[src/rtl/ltc2333_pkg.sv]
// ltc2333_pkg
// Shared types and default timing for the LTC2333 drive block.
//   state_t     : drive state machine states
//   ctrl_word_t : 8-bit SDI control word (valid, chan, span, pad), sent MSB first
//   DEF_*       : default timing parameters in clk cycles
//   max3        : helper used to size the shared phase counter
package ltc2333_pkg;

  typedef enum logic [2:0] {
    IDLE,
    CNV,
    CONV,
    SCK_LO,
    SCK_HI,
    GAP
  } state_t;

  typedef struct packed {
    logic       valid;
    logic [2:0] chan;
    logic [2:0] span;
    logic       pad;
  } ctrl_word_t;

  localparam int DEF_CNV_HIGH  = 4;
  localparam int DEF_CONV_WAIT = 60;
  localparam int DEF_SCK_HALF  = 2;
  localparam int DEF_N_SCK     = 12;

  function automatic int max3(input int a, input int b, input int c);
    int m;
    m = (a > b) ? a : b;
    return (m > c) ? m : c;
  endfunction

endpackage

[src/rtl/ltc2333_drive_if.sv]
// ltc2333_drive_if
// ADC pin bundle driven by ltc2333_drive.
//   cnv  : conversion start pin
//   scki : serial clock to the ADC (echoed back as SCKO to the read side)
//   sdi  : control-word data to the ADC
// Modports: master (the drive block), slave (the ADC / observers).
interface ltc2333_drive_if;
  logic cnv;
  logic scki;
  logic sdi;

  modport master (output cnv, output scki, output sdi);
  modport slave  (input  cnv, input  scki, input  sdi);
endinterface

[src/rtl/ltc2333_period_timer.sv]
// ltc2333_period_timer
// Free-run tick generator: o_tick pulses every max(i_period, 2) cycles while
// i_free_run is high. The counter sits at 0 while i_free_run is low, so a
// rising edge of i_free_run always starts a full period.
//   clk, reset  : clock, asynchronous active-high reset
//   i_free_run  : enables the timer
//   i_period    : period in clk cycles (values below 2 act as 2)
//   o_tick      : one-cycle tick
module ltc2333_period_timer (
  input  logic        clk,
  input  logic        reset,
  input  logic        i_free_run,
  input  logic [15:0] i_period,
  output logic        o_tick
);

  logic [15:0] r_cnt;
  logic [15:0] w_period_eff;

  assign w_period_eff = (i_period < 16'd2) ? 16'd2 : i_period;
  // >= rather than == so a period shortened mid-count still wraps promptly
  assign o_tick = i_free_run && (r_cnt >= (w_period_eff - 16'd1));

  always_ff @(posedge clk or posedge reset) begin
    if (reset) begin
      r_cnt <= '0;
    end else if (!i_free_run || o_tick) begin
      r_cnt <= '0;
    end else begin
      r_cnt <= r_cnt + 16'd1;
    end
  end

endmodule

[src/rtl/ltc2333_drive.sv]
// ltc2333_drive
// Conversion sequencer for the LTC2333: pulses CNV, waits out the conversion,
// then clocks N_SCK SCKI periods while shifting a per-slot control word onto
// SDI. Slots cycle through seq_cfg over seq_len entries.
//   clk, reset     : clock, asynchronous active-high reset
//   enable         : permits new requests (never aborts a running conversion)
//   start          : single-cycle conversion request
//   free_run       : requests from the internal period timer
//   period         : free-run period in cycles
//   seq_cfg        : eight control words, slot k at [8k+7:8k]
//   seq_len        : active slot count, clamped to 1..8
//   adc            : cnv / scki / sdi pins (master modport)
//   busy, done     : not-idle flag, end-of-conversion pulse
//   slot           : slot of the current / most recent conversion
//   overrun_cnt    : saturating count of dropped requests
module ltc2333_drive
  import ltc2333_pkg::*;
#(
  parameter int CNV_HIGH  = DEF_CNV_HIGH,
  parameter int CONV_WAIT = DEF_CONV_WAIT,
  parameter int SCK_HALF  = DEF_SCK_HALF,
  parameter int N_SCK     = DEF_N_SCK
) (
  input  logic                   clk,
  input  logic                   reset,
  input  logic                   enable,
  input  logic                   start,
  input  logic                   free_run,
  input  logic [15:0]            period,
  input  logic [63:0]            seq_cfg,
  input  logic [3:0]             seq_len,
  ltc2333_drive_if.master        adc,
  output logic                   busy,
  output logic                   done,
  output logic [2:0]             slot,
  output logic [15:0]            overrun_cnt
);

  // One phase counter serves every timed state, so it is sized for the longest
  localparam int PH_W  = $clog2(max3(CNV_HIGH, CONV_WAIT, SCK_HALF) + 1);
  localparam int PER_W = $clog2(N_SCK + 1);
  localparam logic [PH_W-1:0]  CNV_LAST  = PH_W'(CNV_HIGH - 1);
  localparam logic [PH_W-1:0]  CONV_LAST = PH_W'(CONV_WAIT - 1);
  localparam logic [PH_W-1:0]  HALF_LAST = PH_W'(SCK_HALF - 1);
  localparam logic [PER_W-1:0] PER_LAST  = PER_W'(N_SCK - 1);

  state_t           r_state, w_state_next;
  logic [PH_W-1:0]  r_ph, w_ph_next;
  logic [PER_W-1:0] r_per, w_per_next;
  logic             w_enter_lo;
  logic             w_tick, w_req, w_accept, w_drop;
  logic [3:0]       w_len_eff;
  logic [2:0]       w_slot_start;
  logic [7:0]       w_word_bits;
  logic             w_sdi_bit;

  ctrl_word_t  r_word;
  logic [3:0]  r_len;
  logic [2:0]  r_slot;
  logic [15:0] r_overrun;
  logic        r_cnv, r_scki, r_sdi, r_busy, r_done;

  ltc2333_period_timer u_timer (
    .clk        (clk),
    .reset      (reset),
    .i_free_run (free_run),
    .i_period   (period),
    .o_tick     (w_tick)
  );

  // start and a timer tick in the same cycle merge into one request
  assign w_req    = enable && (start || w_tick);
  assign w_accept = w_req && (r_state == IDLE);
  // GAP is not IDLE, so a request on the done cycle is dropped here too
  assign w_drop   = w_req && (r_state != IDLE);

  assign w_len_eff    = (seq_len == 4'd0) ? 4'd1 : ((seq_len > 4'd8) ? 4'd8 : seq_len);
  assign w_slot_start = ({1'b0, r_slot} >= w_len_eff) ? 3'd0 : r_slot;

  assign w_word_bits = r_word;
  assign w_sdi_bit   = (int'(w_per_next) < 8) ? w_word_bits[3'(7 - int'(w_per_next))] : 1'b0;

  always_comb begin
    w_state_next = r_state;
    w_ph_next    = r_ph + 1'b1;
    w_per_next   = r_per;
    w_enter_lo   = 1'b0;
    case (r_state)
      IDLE: begin
        w_ph_next  = '0;
        w_per_next = '0;
        if (w_accept) w_state_next = CNV;
      end
      CNV: begin
        if (r_ph == CNV_LAST) begin
          w_state_next = CONV;
          w_ph_next    = '0;
        end
      end
      CONV: begin
        if (r_ph == CONV_LAST) begin
          w_state_next = SCK_LO;
          w_ph_next    = '0;
          w_enter_lo   = 1'b1;
        end
      end
      SCK_LO: begin
        if (r_ph == HALF_LAST) begin
          w_state_next = SCK_HI;
          w_ph_next    = '0;
        end
      end
      SCK_HI: begin
        if (r_ph == HALF_LAST) begin
          w_ph_next = '0;
          if (r_per == PER_LAST) begin
            w_state_next = GAP;
          end else begin
            w_state_next = SCK_LO;
            w_per_next   = r_per + 1'b1;
            w_enter_lo   = 1'b1;
          end
        end
      end
      GAP: begin
        w_state_next = IDLE;
        w_ph_next    = '0;
      end
      default: begin
        w_state_next = IDLE;
        w_ph_next    = '0;
      end
    endcase
  end

  always_ff @(posedge clk or posedge reset) begin
    if (reset) begin
      r_state <= IDLE;
      r_ph    <= '0;
      r_per   <= '0;
    end else begin
      r_state <= w_state_next;
      r_ph    <= w_ph_next;
      r_per   <= w_per_next;
    end
  end

  // Pin registers are decoded from the next state so each pin changes on the
  // same edge as the state it belongs to.
  always_ff @(posedge clk or posedge reset) begin
    if (reset) begin
      r_cnv  <= 1'b0;
      r_scki <= 1'b0;
      r_sdi  <= 1'b0;
      r_busy <= 1'b0;
      r_done <= 1'b0;
    end else begin
      r_cnv  <= (w_state_next == CNV);
      r_scki <= (w_state_next == SCK_HI);
      r_busy <= (w_state_next != IDLE);
      r_done <= (w_state_next == GAP);
      if (w_enter_lo) r_sdi <= w_sdi_bit;
    end
  end

  always_ff @(posedge clk or posedge reset) begin
    if (reset) begin
      r_word    <= '0;
      r_len     <= 4'd1;
      r_slot    <= 3'd0;
      r_overrun <= 16'd0;
    end else begin
      if (w_accept) begin
        r_len  <= w_len_eff;
        r_slot <= w_slot_start;
        r_word <= ctrl_word_t'(seq_cfg[{w_slot_start, 3'b000} +: 8]);
      end else if (r_state == GAP) begin
        r_slot <= ({1'b0, r_slot} >= (r_len - 4'd1)) ? 3'd0 : (r_slot + 3'd1);
      end
      if (w_drop && (r_overrun != 16'hFFFF)) r_overrun <= r_overrun + 16'd1;
    end
  end

  assign adc.cnv     = r_cnv;
  assign adc.scki    = r_scki;
  assign adc.sdi     = r_sdi;
  assign busy        = r_busy;
  assign done        = r_done;
  assign slot        = r_slot;
  assign overrun_cnt = r_overrun;

endmodule

[src/flat_wrapper.sv]
// flat-port wrapper written by rule: the top's interface ports become plain ports
module ltc2333_drive_flat import ltc2333_pkg::*;
#(
  parameter int CNV_HIGH  = DEF_CNV_HIGH,
  parameter int CONV_WAIT = DEF_CONV_WAIT,
  parameter int SCK_HALF  = DEF_SCK_HALF,
  parameter int N_SCK     = DEF_N_SCK
)
  (clk, reset, enable, start, free_run, period, seq_cfg, seq_len, busy, done, slot, overrun_cnt, adc_cnv, adc_scki, adc_sdi);
  ltc2333_drive_if adc_i ();
  input  logic clk;
  input  logic reset;
  input  logic enable;
  input  logic start;
  input  logic free_run;
  input  logic [15:0] period;
  input  logic [63:0] seq_cfg;
  input  logic [3:0] seq_len;
  output logic busy;
  output logic done;
  output logic [2:0] slot;
  output logic [15:0] overrun_cnt;
  output wire logic [$bits(adc_i.cnv)-1:0] adc_cnv;
  output wire logic [$bits(adc_i.scki)-1:0] adc_scki;
  output wire logic [$bits(adc_i.sdi)-1:0] adc_sdi;
  assign adc_cnv = adc_i.cnv;
  assign adc_scki = adc_i.scki;
  assign adc_sdi = adc_i.sdi;
  ltc2333_drive #(.CNV_HIGH(CNV_HIGH), .CONV_WAIT(CONV_WAIT), .SCK_HALF(SCK_HALF), .N_SCK(N_SCK)) u_core (.clk(clk), .reset(reset), .enable(enable), .start(start), .free_run(free_run), .period(period), .seq_cfg(seq_cfg), .seq_len(seq_len), .adc(adc_i), .busy(busy), .done(done), .slot(slot), .overrun_cnt(overrun_cnt));
endmodule
[config.mk]
export PLATFORM = asap7
export DESIGN_NAME = ltc2333_drive_flat
export DESIGN_NICKNAME = d
export VERILOG_FILES = /design/src/rtl/ltc2333_pkg.sv /design/src/rtl/ltc2333_drive_if.sv /design/src/rtl/ltc2333_period_timer.sv /design/src/rtl/ltc2333_drive.sv /design/src/flat_wrapper.sv
export SDC_FILE = /design/constraint.sdc
export NUM_CORES = 1
export LEC_CHECK = 0
export ABC_AREA = 0
export BUFFER_PORTS_ARGS = -buffer_cell BUFx4_ASAP7_75t_R
export CAP_MARGIN = 20
export CELL_PAD_IN_SITES_DETAIL_PLACEMENT = 0
export CELL_PAD_IN_SITES_GLOBAL_PLACEMENT = 1
export CORE_MARGIN = 0.75
export CORE_UTILIZATION = 35
export CORNER = BC
export DETAILED_ROUTE_END_ITERATION = 8
export PLACE_DENSITY = 0.76
export SKIP_CTS_REPAIR_TIMING = 1
export SLEW_MARGIN = 20
export SYNTH_ARGS = -nofsm -noshare
export SYNTH_HDL_FRONTEND = slang
export SYNTH_SLANG_ARGS = --single-unit
[constraint.sdc]
# times in ps, capacitances in fF
create_clock -name clk -period 280 [get_ports clk]
set_input_delay 14 -clock clk [delete_from_list [all_inputs] [get_ports clk]]
set_output_delay 14 -clock clk [all_outputs]
set_load 0.5 [all_outputs]
==> metrics <==
status finished, violations left; failing checks negative setup slack; Final Critical Period 295.5 ps; routed length on M2 674 um; ranking of synthesized cells by area DFFASRHQNx1 (33%), AO21x1 (6.9%), AND3x1 (5.2%); I/O Buffers 112; clk slew on worst S/H paths 18 ps; mean routed wirelength per cell 1.722 um; Final Power 1.997 mW; maxcap violations 0; Routed Antenna Nets 0; RePlAce Congestion 0.5520; Initial DRT Pass Iterations 3; leakage 60.35 nW; # rows 53; Post-synth top flop DFFASRHQNx1; Hold Crit Class primary input to asynchronous set/reset pin; R2R Path End u_core.r_word[5]; Fin. Hold Viols 0; Avg Inst Size Synth 0.1254 um2; Vias 6221; fillers 1091; Post-synth ARST share 1.000; power density over cell area 19820 mW/mm2; Max Clock Skew 3.601 ps; core footprint 208.6 um2; critical path class flip-flop to flip-flop; gr ovfl total 0; dpl cells 931; Vert. Die Dim 16.10 um; number of global-route vias before repair 5984; YS warnings 1; Yosys reg bits 65; FMAX 3384 MHz; share of cells above drive strength 1 0.4070; Mapped Cells 595; CTS tree done; area leader, netlist DFFASRHQNx1; worst reg2reg startpoint u_core.u_timer.r_cnt[11]; worst-case clock buffer depth 2; largest net degree at the start of global routing 50; CTS H-tree lvls 3; DR vias/cell 6.440; Yosys top cell area share 0.3303; Clk Latency, worst-skew pair 48 ps; Area after DPL 97.25 um2; n_diodes 0; Setup WS pre-CTS -57.69 ps; R2R depth 11; GRT Resource Usage Total 0.07867; 1st-iter DRT viols 155; Startpoint Class flip-flop; Finished Layout Cells 966; Final Slew Violations 0; final net count 944; Initial Util 0.3575; Post-DP HPWL 1319 um; area of the mapped netlist 74.59 um2; WL final 1663 um; Root Driver BUFx4; final setup fails 36; Max FO, Critical Path 8; Worst-Margin Slew 106.4 ps; Inserted Clock Buffers 9; setup TNS -413.4 ps; Slew HR 0.6674; first-pass GRT wire length 2761 um; Critical Path RT 312 ps; RSZ-0062 raised after global routing yes; TritonCTS Sinks 65; count of different cell masters after synthesis 38; FF-to-FF setup slack -16 ps; Design Area, Final 100.8 um2; Setup WS post-layout -15.50 ps; M4 WL 165 um; routed wl M3 785 um; sequential share of the synthesized area 0.3303; WP data arrival 328 ps; IO Pins 113; endpoint type of the worst setup path flip-flop; Die ar. 259.1 um2; die span in x 16.10 um; area grow syn2layout 35.11%; post-route clock period utilization 1.055; DRC 0; worst vdd ir 6.209 mV
## worst max path at each step
stage	from	end	cells after the start
CTS	u_core.u_timer.r_cnt[11]	u_core.overrun_cnt[8]	10
finish	u_core.u_timer.r_cnt[11]	u_core.r_word[5]	11
global route	u_core.u_timer.r_cnt[11]	u_core.r_word[5]	11
floorplan	u_core.u_timer.r_cnt[1]	u_core.u_timer.r_cnt[14]	10
detailed placement	period[11]	u_core.overrun_cnt[11]	11
global placement	period[11]	u_core.overrun_cnt[11]	11
## cells by family (layout without fill, tap and decap cells)
family / count (synthesis) / after routing / share of synthesized area
other: 1 / 65 / 0.0005864
AOI/OAI and AO/OA: 184 / 185 / 0.2723
and+or+nand+nor: 204 / 205 / 0.2527
adders and majority gates: 2 / 2 / 0.003518
xor gates and xnor gates: 28 / 28 / 0.06157
DFF: 65 / 65 / 0.3303
buffers and inverters: 111 / 310 / 0.07897
## report_power, final
group	total [mW]	switching [mW]	internal, mW
Sequential	0.552	0.0963	0.456
Combinational	1.18	0.559	0.617
Clock	0.269	0.141	0.128
## final cells by class
cell class	count	area, um2	share of cell area
flip-flops and latches	65	24.64	0.2445
tie cells	65	2.843	0.02821
repair buffers	211	20.31	0.2015
clock inverters	5	0.4374	0.004340
clock buffers	11	1.327	0.01317
multi-input cells	420	44.48	0.4414
well taps	106	3.091	0.03067
inverters	83	3.645	0.03617
## synthesized netlist by cell type, types with 4 or more instances
library cell  instances
INVx1                83
DFFASRHQNx1          65
AO21x1               59
AND3x1               44
NAND2x1              42
OAI21x1              32
OA21x2               31
OR3x1                30
OA211x2              28
BUFx2                23
NOR2x1               20
XNOR2x2              17
AND2x2               15
OR2x2                15
OR4x1                13
AND4x1               12
OAI22x1              10
AOI21x1               8
XNOR2x1               7
AOI211x1              5
AO32x1                4
XOR2x2                4
## registers in the layout, summed over array words and instances (netlist names)
signal and flops:
u_core.overrun_cnt 16, u_core.u_timer.r_cnt 16, u_core.r_word 8, u_core.r_ph 6, u_core.r_len 4, u_core.r_per 4
u_core.r_state 3, u_core.slot 3, u_core.adc.cnv 1, u_core.adc.scki 1, u_core.adc.sdi 1, u_core.busy 1
u_core.done 1
## layout by cell type, fill, tap and decap left out, types with 7 or more instances in the layout
| cell type | instances |
|---|---|
| NOR2x1 | 20 |
| TIEHIx1 | 65 |
| BUFx4 | 121 |
| OA21x2 | 31 |
| OAI22x1 | 10 |
| AND3x1 | 44 |
| XNOR2x1 | 7 |
| OAI21x1 | 32 |
| AOI21x1 | 8 |
| OR2x2 | 15 |
| INVx1 | 82 |
| OR4x1 | 13 |
| OA211x2 | 29 |
| AND4x1 | 12 |
| BUFx2 | 7 |
| NAND2x1 | 42 |
| XNOR2x2 | 17 |
| BUFx3 | 86 |
| AND2x2 | 12 |
| AO21x1 | 58 |
| DFFASRHQNx1 | 65 |
| OR3x1 | 29 |
## per-stage QoR
stage	utilization	hold WS (ps)
5_1_grt	0.4830	2.592
3_5_place_dp	0.4661	34.33
4_1_cts	0.4746	-18.51
3_3_place_gp	0.4661	33.97
6_report	0.4830	1.302
2_1_floorplan	-	12.79
## layer usage
metal	global-route usage	share of wire
M5	0.01714	0.023
M6	0	0
M7	0	0
M3	0.1489	0.47
M4	0.03869	0.099
M2	0.1810	0.41
## critical path: stages (launching register included)
cell and delay (ps):
DFFASRHQNx1 47, XOR2x2 24, AND2x2 14, OA211x2 24
OR3x1 23, OA211x2 27, OA211x2 24, OR3x1 25
OA21x2 27, BUFx4f 21, AO21x1 18, OAI21x1 6
No activity file was read; power rests on OpenSTA's default activity.
